==> src/rtl/hamming_pkg.sv <==
// Shared Hamming(7,4) definitions: code sizes, bit positions, encoder
// function and the transmit FSM state type.
package hamming_pkg;

    localparam int N = 7;
    localparam int K = 4;

    // Data bit positions inside the codeword {c6..c0}
    localparam int D0_POS = 3;
    localparam int D1_POS = 4;
    localparam int D2_POS = 5;
    localparam int D3_POS = 6;

    // Parity bit positions
    localparam int P0_POS = 0;
    localparam int P1_POS = 1;
    localparam int P2_POS = 2;

    localparam logic [2:0] LAST_IDX = 3'(N - 1);

    typedef logic [N-1:0] codeword_t;
    typedef logic [K-1:0] dataword_t;

    typedef enum logic {
        ST_IDLE  = 1'b0,
        ST_SHIFT = 1'b1
    } tx_state_t;

    // Parity equations chosen so the downstream decoder sees syndrome 0
    function automatic codeword_t hamming_encode(input dataword_t d);
        codeword_t c;
        c         = '0;
        c[D3_POS] = d[3];
        c[D2_POS] = d[2];
        c[D1_POS] = d[1];
        c[D0_POS] = d[0];
        c[P2_POS] = d[3] ^ d[0] ^ d[1];
        c[P1_POS] = d[3] ^ d[0] ^ d[2];
        c[P0_POS] = d[1] ^ d[2] ^ d[3];
        return c;
    endfunction

endpackage

==> src/rtl/hamming74_enc.sv <==
// Purely combinational Hamming(7,4) encoder.
module hamming74_enc
    import hamming_pkg::*;
(
    input  logic [K-1:0] d,
    output logic [N-1:0] c
);

    assign c = hamming_encode(d);

endmodule

==> src/rtl/hamming_enc_tx.sv <==
// Transmit-side Hamming(7,4) stage: encode accepted words into a one-word
// hold register, then serialize each codeword one bit per bit_tick with
// start/end-of-frame markers. Hold + shifter allow gap-free frames.
//
//   state    | meaning
//   ---------+-------------------------------------------------------
//   ST_IDLE  | no frame on the line; load shifter as soon as hold is full
//   ST_SHIFT | frame bit idx_q on ser_out; advance on bit_tick
module hamming_enc_tx
    import hamming_pkg::*;
#(
    parameter bit MSB_FIRST = 1'b1
) (
    input  logic       clk,
    input  logic       rst_n,
    input  logic [3:0] d_in,
    input  logic       d_valid,
    output logic       d_ready,
    input  logic       bit_tick,
    output logic       ser_out,
    output logic       ser_valid,
    output logic       ser_sof,
    output logic       ser_eof,
    output logic [6:0] c_out,
    output logic [7:0] frame_cnt
);

    tx_state_t  state_q, state_d;
    logic [6:0] hold_q, hold_d;
    logic       hold_full_q, hold_full_d;
    logic [6:0] shift_q, shift_d;
    logic [2:0] idx_q, idx_d;
    logic [7:0] frame_cnt_q, frame_cnt_d;
    logic       rdy_en_q, rdy_en_d;

    logic [6:0] enc_cw;
    logic       accept;
    logic       cur_bit;

    hamming74_enc u_enc (
        .d (d_in),
        .c (enc_cw)
    );

    // rdy_en_q keeps d_ready low through reset and for the release edge
    assign d_ready = rdy_en_q & ~hold_full_q;
    assign accept  = d_valid & d_ready;

    // Next-state logic: hold register fill, FSM, shifter and frame counter
    always_comb begin
        state_d     = state_q;
        hold_d      = hold_q;
        hold_full_d = hold_full_q;
        shift_d     = shift_q;
        idx_d       = idx_q;
        frame_cnt_d = frame_cnt_q;
        rdy_en_d    = 1'b1;

        // d_ready is low whenever hold is full, so accept never collides
        // with a hold-to-shifter transfer below
        if (accept) begin
            hold_d      = enc_cw;
            hold_full_d = 1'b1;
        end

        case (state_q)
            ST_IDLE: begin
                if (hold_full_q) begin
                    shift_d     = hold_q;
                    hold_full_d = 1'b0;
                    idx_d       = '0;
                    state_d     = ST_SHIFT;
                end
            end
            ST_SHIFT: begin
                if (bit_tick) begin
                    if (idx_q == LAST_IDX) begin
                        frame_cnt_d = frame_cnt_q + 8'd1;
                        if (hold_full_q) begin
                            shift_d     = hold_q;
                            hold_full_d = 1'b0;
                            idx_d       = '0;
                        end else begin
                            state_d = ST_IDLE;
                        end
                    end else begin
                        idx_d = idx_q + 3'd1;
                    end
                end
            end
            default: begin
                state_d = ST_IDLE;
            end
        endcase
    end

    // State registers with synchronous active-low reset
    always_ff @(posedge clk) begin
        if (!rst_n) begin
            state_q     <= ST_IDLE;
            hold_q      <= '0;
            hold_full_q <= 1'b0;
            shift_q     <= '0;
            idx_q       <= '0;
            frame_cnt_q <= '0;
            rdy_en_q    <= 1'b0;
        end else begin
            state_q     <= state_d;
            hold_q      <= hold_d;
            hold_full_q <= hold_full_d;
            shift_q     <= shift_d;
            idx_q       <= idx_d;
            frame_cnt_q <= frame_cnt_d;
            rdy_en_q    <= rdy_en_d;
        end
    end

    // Serial bit select according to transmit order
    always_comb begin
        if (MSB_FIRST) begin
            cur_bit = shift_q[LAST_IDX - idx_q];
        end else begin
            cur_bit = shift_q[idx_q];
        end
    end

    assign ser_valid = (state_q == ST_SHIFT);
    assign ser_out   = ser_valid & cur_bit;
    assign ser_sof   = ser_valid & (idx_q == 3'd0);
    assign ser_eof   = ser_valid & (idx_q == LAST_IDX);
    assign c_out     = shift_q;
    assign frame_cnt = frame_cnt_q;

endmodule

==> config.mk <==
export PLATFORM = ihp-sg13g2
export DESIGN_NAME = hamming_enc_tx
export DESIGN_NICKNAME = d
export VERILOG_FILES = /design/src/rtl/hamming_pkg.sv /design/src/rtl/hamming74_enc.sv /design/src/rtl/hamming_enc_tx.sv
export SDC_FILE = /design/constraint.sdc
export NUM_CORES = 1
export LEC_CHECK = 0
export ABC_AREA = 1
export BUFFER_PORTS_ARGS = -buffer_cell sg13g2_buf_2
export CAP_MARGIN = 10
export CORE_ASPECT_RATIO = 0.9
export CORE_MARGIN = 22
export CORE_UTILIZATION = 35
export DETAILED_ROUTE_END_ITERATION = 16
export GPL_TIMING_DRIVEN = 1
export PLACE_DENSITY_LB_ADDON = 0.3
export SYNTH_ARGS = -nofsm -noshare
export SYNTH_HDL_FRONTEND = slang
export SYNTH_SLANG_ARGS = --single-unit
export TNS_END_PERCENT = 5
==> constraint.sdc <==
create_clock -name clk -period 2.3 [get_ports clk]
set_input_delay 0.345 -clock clk [delete_from_list [all_inputs] [get_ports clk]]
set_output_delay 0.345 -clock clk [all_outputs]
set_load 0.01 [all_outputs]
; ---- Word level (Yosys, flattened, before mapping)
; Cells that the tools add are included.
[word_totals]
ff_bits = 28
in_bits = 8
out_inout_bits = 20
wordCells = 49
[classes]
add_sub_neg = 3
order_cmp = 1
n_eq_ne = 3
mux = 20
n_bitwise = 12
reduce_logical = 3
[ops]
columns = operator, n
row1 = $mux W7, 3
row2 = $pmux W7 S2, 1
row3 = $mux W1, 9
row4 = $mux W3, 3
row5 = $add A8 B1 Y8 const B, 1
row6 = $pmux W3 S2, 1
row7 = $and A1 B1 Y1, 5
row8 = $xor A1 B1 Y1, 5
row9 = $lt A3 B4 Y1 const B, 1
row10 = $pmux W1 S2, 2
row11 = $add A3 B1 Y3 const B, 1
row12 = $bmux W1 S3, 1
row13 = $eq A3 B3 Y1 const B, 1
row14 = $logic_not A3 Y1, 1
row15 = $reduce_and A3 Y1, 1
row16 = $sub A3 B3 Y3 const A, 1
row17 = $ne A2 B1 Y1 const B, 1
row18 = $ne A2 B2 Y1 const B, 1
row19 = $not A1 Y1, 2
row20 = $reduce_and A2 Y1, 1

; ---- Depth between registers and ports, before layout
; Gate-level depths: netlist of the first run.
[logic_depth]
word_depth = 8
depth_mapped = 8
depth_no_buf = 7

; ---- By module
; Synthesis of the first run repeated with hierarchy kept, for this count alone.
[unflattened]
cells_unflattened = 185
hier_area_um2 = 2649.0
[modules_own_cells]
columns = module, n_inst, cells_per_inst, area_per_inst_um2, seq_area_each_um2
row1 = hamming_enc_tx, 1, 162, 2469.4, 1371.7
row2 = hamming74_enc, 1, 23, 179.6, 0.0

; ---- Worst setup path before layout of the first run
; No wires, ideal clock.
[synth_path]
path_type = reg2reg
start = register idx_q[1]
end = register frame_cnt_q[7] (netlist: frame_cnt[7])
setup_time_ns = 0.118
t_arrival_ns = 0.895
required_time_ns = 2.182
slack_ns = 1.287
path_stages_with_launch = 8
n_path_buf = 1
period_less_slack_ns = 1.013
path_cell_list = dfrbpq_1 -> buf_8 -> nand3_1 -> nor3_2 -> nand2_2 -> nor2b_2 -> nand3_1 -> nor2b_1
[synth_via]
elab_chain_len = 2
[synth_rtl]
columns = item, line_no
row1 = from (decl), hamming_enc_tx.sv:32  ; logic [2:0] idx_q, idx_d;
row2 = from (signal assigned), hamming_enc_tx.sv:112  ; idx_q <= idx_d;
row3 = $eq A3 B3 Y1, hamming_enc_tx.sv:77  ; if (idx_q == LAST_IDX) begin
row4 = $reduce_and A3 Y1 (no source line), -
row5 = to (signal assigned), hamming_enc_tx.sv:113  ; frame_cnt_q <= frame_cnt_d;
row6 = to (decl), hamming_enc_tx.sv:33  ; logic [7:0] frame_cnt_q, frame_cnt_d;
; Every way passes these cells.
; A chain may end at the register's enable or synchronous reset.

; ---- Worst setup path after layout of the first run
[layout_path]
start = register idx_q[1]
end = output port ser_out
[layout_via]
elab_chain_len = 4
[layout_rtl]
columns = item, line_no
row1 = $sub A3 B3 Y3, hamming_enc_tx.sv:121  ; cur_bit = shift_q[LAST_IDX - idx_q];
row2 = $bmux W1 S3, hamming_enc_tx.sv:121
row3 = $mux W1 (not written as such), hamming_enc_tx.sv:121
row4 = $and A1 B1 Y1, hamming_enc_tx.sv:128  ; assign ser_out = ser_valid & cur_bit;
row5 = to (decl), hamming_enc_tx.sv:20  ; output logic ser_out,
; Every way passes these cells. The select of a mux whose other input is x is not followed.

==> flow_summary.ini, run 1 <==
[routing]
final_antenna_net_count = 0
wl_metal3_um = 1830
top_layer = Metal4
num_vias = 1180
viasPerCell = 5.15
drc_errors = 0
drtPass1Iterations = 4
drtIter0Drc = 31
drt-metal2-wl_um = 2410
route.metal4.wl_um = 38
wirelength_um = 4280
drt-wirelength-per-cell_um = 18.7

[clock_network]
clock_latency_ns = 0.19
cts.sink_count = 28
root_buffer = buf_4
postCtsSetupBuffers = 0
cts_resized = 0
cts-htree-levels = 2
cts_inserted_buffers = 5
clk_path_buf_depth = 2
clk_pin_slew_ns = 0.05
cts_hold_buf = 0
cts_tree = built

[die]
start_util_pct = 36.3
n_tap_cell = 0
die-area_um2 = 17000
io_pins = 28
die_x_um = 135
die-height_um = 126
rows = 21
coreArea_um2 = 7200

[synth]
synth.most_common_cell = dfrbpq_1
synth.cells.most_frequent = 28 x dfrbpq_1, 25 x inv_1, 21 x a21oi_1, 19 x nand2_1, 19 x o21ai_1
yosys_warnings = 1
yosys.area.top_type = dfrbpq_1
ys_types = 24
synth_ff_type = dfrbpq_1
avgSynthCellArea_um2 = 15.4
synth_area_leaders = dfrbpq_1 52%, a21oi_1 7.3%, o21ai_1 6.6%
synthCells = 170
ys_seq_area_share_pct = 52.5
ys_ff_latch = 28
netlist_area_um2 = 2610
yosys.area.top_type_share_pct = 52.5

[sta]
slew_viol_final = 0
fmax_mhz = 712
setup_viol_count_final = 0
drv_fanout = 0
rsz0062_at_grt = false
fin_hold_ws_ns = 0.298
finalClockSkew_ns = 0.00388
maxSlewHeadroom_pct = 90.2
period_needed_ns = 1.40
finalSetupTns_ns = 0
hold_violations = 0
worstMarginPinSlew_ns = 0.247
finalCritPeriodShare_pct = 61.0

[critical_path]
reg2reg_depth = 7
cp_max_fo = 8
setup.worst_path.start_class = flop
r2r_slack_ns = 1.00
critPathCaptureType = output pin
worstSetupStartpoint = idx_q[1]
crit_arrival_ns = 1.06
cp-endpoint = ser_out
r2r-end = c_out[5]
required_ns = 1.96
r2r-start = idx_q[0]
crit_type = reg2out

[placed_design]
port-buffer-count = 27
place_congestion = 0.486
post-dp-hpwl_um = 3490
dp.cells = 224

[grt]
antenna_found_initial = 0
grt_max_degree = 9
grt_overflow_total = 0
grt_pass1_vias = 1241
grt_util_all_layers_pct = 3.71
grt_pass1_wl_um = 7030

[flow_run]
maxCapViolations = 0

[run_status]
outcome = completed

[final_layout]
drive_gt1_share_pct = 17.5
final_nets = 239
areaGrowthSynthToFinish_pct = 18.5
fin_cells = 229
num_antenna_cells = 0

[min_path]
hold_path_class = reg2reg

[pwr]
peakVddDrop_v = 0.00345
cellLeakagePower_nw = 267
power.density_nw_per_um2 = 299
-- through the flow --
step | setup slack, ns | total power [W] | utilization (%) | cell area, um^2
finish | 0.896 | 0.000926 | 43.0 | 3100
global route | 0.780 | 0.000963 | 43.0 | 3100
CTS | 0.877 | 0.000936 | 43.0 | 3100
detailed placement | 1.03 | 0.000758 | 42.0 | 3020
global placement | 1.05 | 0.000758 | 42.0 | 3020
floorplan | 1.29 | 0.000738 | - | 2810
-- worst max-delay path: stages, from the launching register on --
cell      delay, ns
dfrbpq_1       0.19
buf_1          0.15
nand3b_1       0.14
o21ai_1        0.11
nand4_1        0.10
nor2b_1        0.09
buf_2          0.08
-- report_power, final --
group	internal [W]	switching, W
registers	0.000679	0.00000918
clock network	0.0000805	0.0000967
logic	0.0000229	0.0000378
total	0.000782	0.000144
-- flip-flops by register name (all words and copies together), names as in the netlist --
signal	cells
frame_cnt	8
hold_q	7
hold_full_q	1
rdy_en_q	1
c_out	7
ser_valid	1
idx_q	3
-- cell type report --
cell class / instances / area [um^2]
clock buffer: 5 / 72.6
fill: 448 / 4100
inverter: 27 / 161
multi-input combinational: 108 / 1000
sequential: 28 / 1370
tie: 28 / 203
timing repair buffer: 33 / 288
-- worst min path at each step --
stage	slack [ns]	start	end	cells past startpoint
finish	0.30	hold_q[3]	hold_q[3]	2
CTS	0.31	hold_q[3]	hold_q[3]	2
global route	0.31	hold_q[3]	hold_q[3]	2
global placement	0.29	hold_q[3]	hold_q[3]	2
detailed placement	0.29	hold_q[3]	hold_q[3]	2
floorplan	0.27	hold_q[3]	hold_q[3]	2
-- cell families (layout without fill, tap and decap cells) --
group / after synthesis / count (layout) / share of synthesized area, %
and+or+nand+nor: 63 / 63 / 21.6
DFF: 28 / 28 / 52.5
xor gates and xnor gates: 5 / 5 / 2.78
other: 1 / 28 / 0.278
AOI/OAI and AO/OA: 40 / 40 / 13.9
buffers and inverters: 33 / 65 / 9.02
-- routing by layer --
metal	vias up	GRT usage (%)
Metal4	0	0
Metal5	-	0
Metal3	12	5.94
Metal1	672	-
Metal2	496	9.28
-- cell usage in the layout, fill, tap and decap left out, drive strengths merged --
cell    count
buf        38
dfrbpq     28
tiehi      28
inv        27
a21oi      21
nand2      20
o21ai      19
nor3       12
nor2       11
nand3       7
xnor2       5
nor2b       5
nand4       3
nor4        2
nand3b      1
and2        1
nand2b      1
Note: power is estimated with default switching activity, not from simulation.
==> inputs of run 2 (changes only) <==
Clock period 2.3 ns to 1.2 ns, I/O delays scaled along.
==> run 2 against run 1 <==
  * Wire length is 6.3% higher
  * Combinational power is 110% higher
  * Largest power group unchanged
  * Power is 93% higher
  * Clock skew is 0.0023 ns lower
  * Die area stayed put
  * Critical endpoint unchanged
==> flow_summary.ini, run 2 (synthesis gave the netlist of run 1 again) <==
[critical_path]
worstPathCellList = buf_2 > nand3b_1 > o21ai_1 > nand4_1 > nor2b_1 > buf_2
cpMostUsedCell = buf_2
crit_arrival_ns = 0.99
critical_path.max_stage_delay_ns = 0.19
reg2reg_depth = 7
crit_type = reg2out
setup.worst_path.start_class = flop
crit_slowest_cell = dfrbpq_2
cp-endpoint = ser_out
worstSetupStartpoint = idx_q[2]
critPathCaptureType = output pin
r2r_slack_ns = 0.06
cp_max_fo = 5
r2r-start = idx_q[1]
required_ns = 1.02
r2r-end = c_out[5]

[grt]
antenna_found_initial = 0
grt_pass1_vias = 1249
grt_pass1_wl_um = 7270
grt_util_all_layers_pct = 3.91
grt_max_degree = 9
grt_overflow_total = 0

[min_path]
holdPathStages = 1
hold_path_class = in2reg

[final_layout]
multiInputGateArea_um2 = 1000
layout_common_cells = 28 x tiehi, 28 x buf_2, 26 x dfrbpq_1, 25 x inv_1, 21 x a21oi_1
areaGrowthSynthToFinish_pct = 23.1
num_antenna_cells = 0
fillers = 473
seqCellArea_um2 = 1380
final_nets = 248
largest_reg_flops = 8
utilization_pct = 44.7
drive_gt1_share_pct = 20.2

[pwr]
cellLeakagePower_nw = 257
power.density_nw_per_um2 = 556
peakVddDrop_v = 0.00785

[sta]
maxSlewHeadroom_pct = 91.3
rsz0062_at_grt = true
setup_viol_count_final = 0
fin_hold_ws_ns = 0.132
fmax_mhz = 855
finalCritPeriodShare_pct = 97.5
slew_viol_final = 0
period_needed_ns = 1.17
finalClockSkew_ns = 0.00155
layout_setup_ws_ns = 0.0299
drv_fanout = 0
worstMarginPinSlew_ns = 0.219
hold_violations = 0

[die]
die_x_um = 135
coreArea_um2 = 7200
die-height_um = 126
rows = 21
n_tap_cell = 0
io_pins = 28
die-area_um2 = 17000
start_util_pct = 36.3

[clock_network]
root_buffer = buf_4
clk_pin_slew_ns = 0.05
cts_inserted_buffers = 5
clock_latency_ns = 0.19
cts.sink_count = 28
cts-htree-levels = 2
cts_tree = built
clk_path_buf_depth = 2

[routing]
wirelength_um = 4540
drtPass1Iterations = 4
num_vias = 1188
viasPerCell = 4.99
drtIter0Drc = 23
drc_errors = 0
drt-wirelength-per-cell_um = 19.1
final_antenna_net_count = 0

[placed_design]
post-dp-hpwl_um = 3630
place_congestion = 0.483
preCtsSetupSlack_ns = 0.0683
port-buffer-count = 27

[run_status]
outcome = completed

[flow_run]
maxCapViolations = 0
## run 2: worst min path at each step
stage | endpoint | slack (ns) | startpoint
after CTS | rdy_en_q | 0.12 | rst_n
after detailed placement | hold_q[3] | 0.28 | hold_q[3]
final | rdy_en_q | 0.13 | rst_n
after global routing | rdy_en_q | 0.12 | rst_n
after floorplan | rdy_en_q | 0.21 | rst_n
after global placement | hold_q[3] | 0.28 | hold_q[3]
## run 2: area by class of cell
class	count	share of cell area, %
sequential	28	42.7
multi-input combinational	108	31.2
timing repair buffer	42	12.5
tie	28	6.31
inverter	27	5.02
clock buffer	5	2.25
## run 2: timing repair
item                                    CTS  global route
endpoints found under the hold margin     0             0
resized for setup                         4             4
hold buffers                              0             0
gates cloned                              0             0
endpoints found under the setup margin    1            10
pin swaps                                 2             3
setup buffers                             2             1
## run 2: report_power, final
group / switching (W) / total [W] / internal, W
clock: 0.000190 / 0.000344 / 0.000154
sequential: 0.0000166 / 0.00132 / 0.00130
combinational: 0.0000760 / 0.000128 / 0.0000515
## run 2: stage by stage
step                      std cells  power (W)  instance area [um^2]  setup TNS, ns
after floorplan                 197    0.00141                  2810              0
after global placement          230    0.00146                  3080              0
after detailed placement        230    0.00146                  3080              0
after CTS                       237    0.00181                  3180              0
after global routing            238    0.00186                  3220        -0.0519
final                           238    0.00179                  3220              0
## run 2: critical path, delay by kind of cell (launching register included)
kind / cells / cell delay (ns)
flops: 1 / 0.19
compound gates: 1 / 0.11
buf+inv: 2 / 0.17
simple gates: 3 / 0.31
## run 2: per-layer routing
| metal | track usage (%) | up-vias | routed length [um] |
|---|---|---|---|
| Metal1 | - | 689 | - |
| Metal2 | 10.4 | 491 | 2620 |
| Metal4 | 0 | 0 | 51 |
| Metal5 | 0 | - | 0 |
| Metal3 | 5.82 | 8 | 1870 |
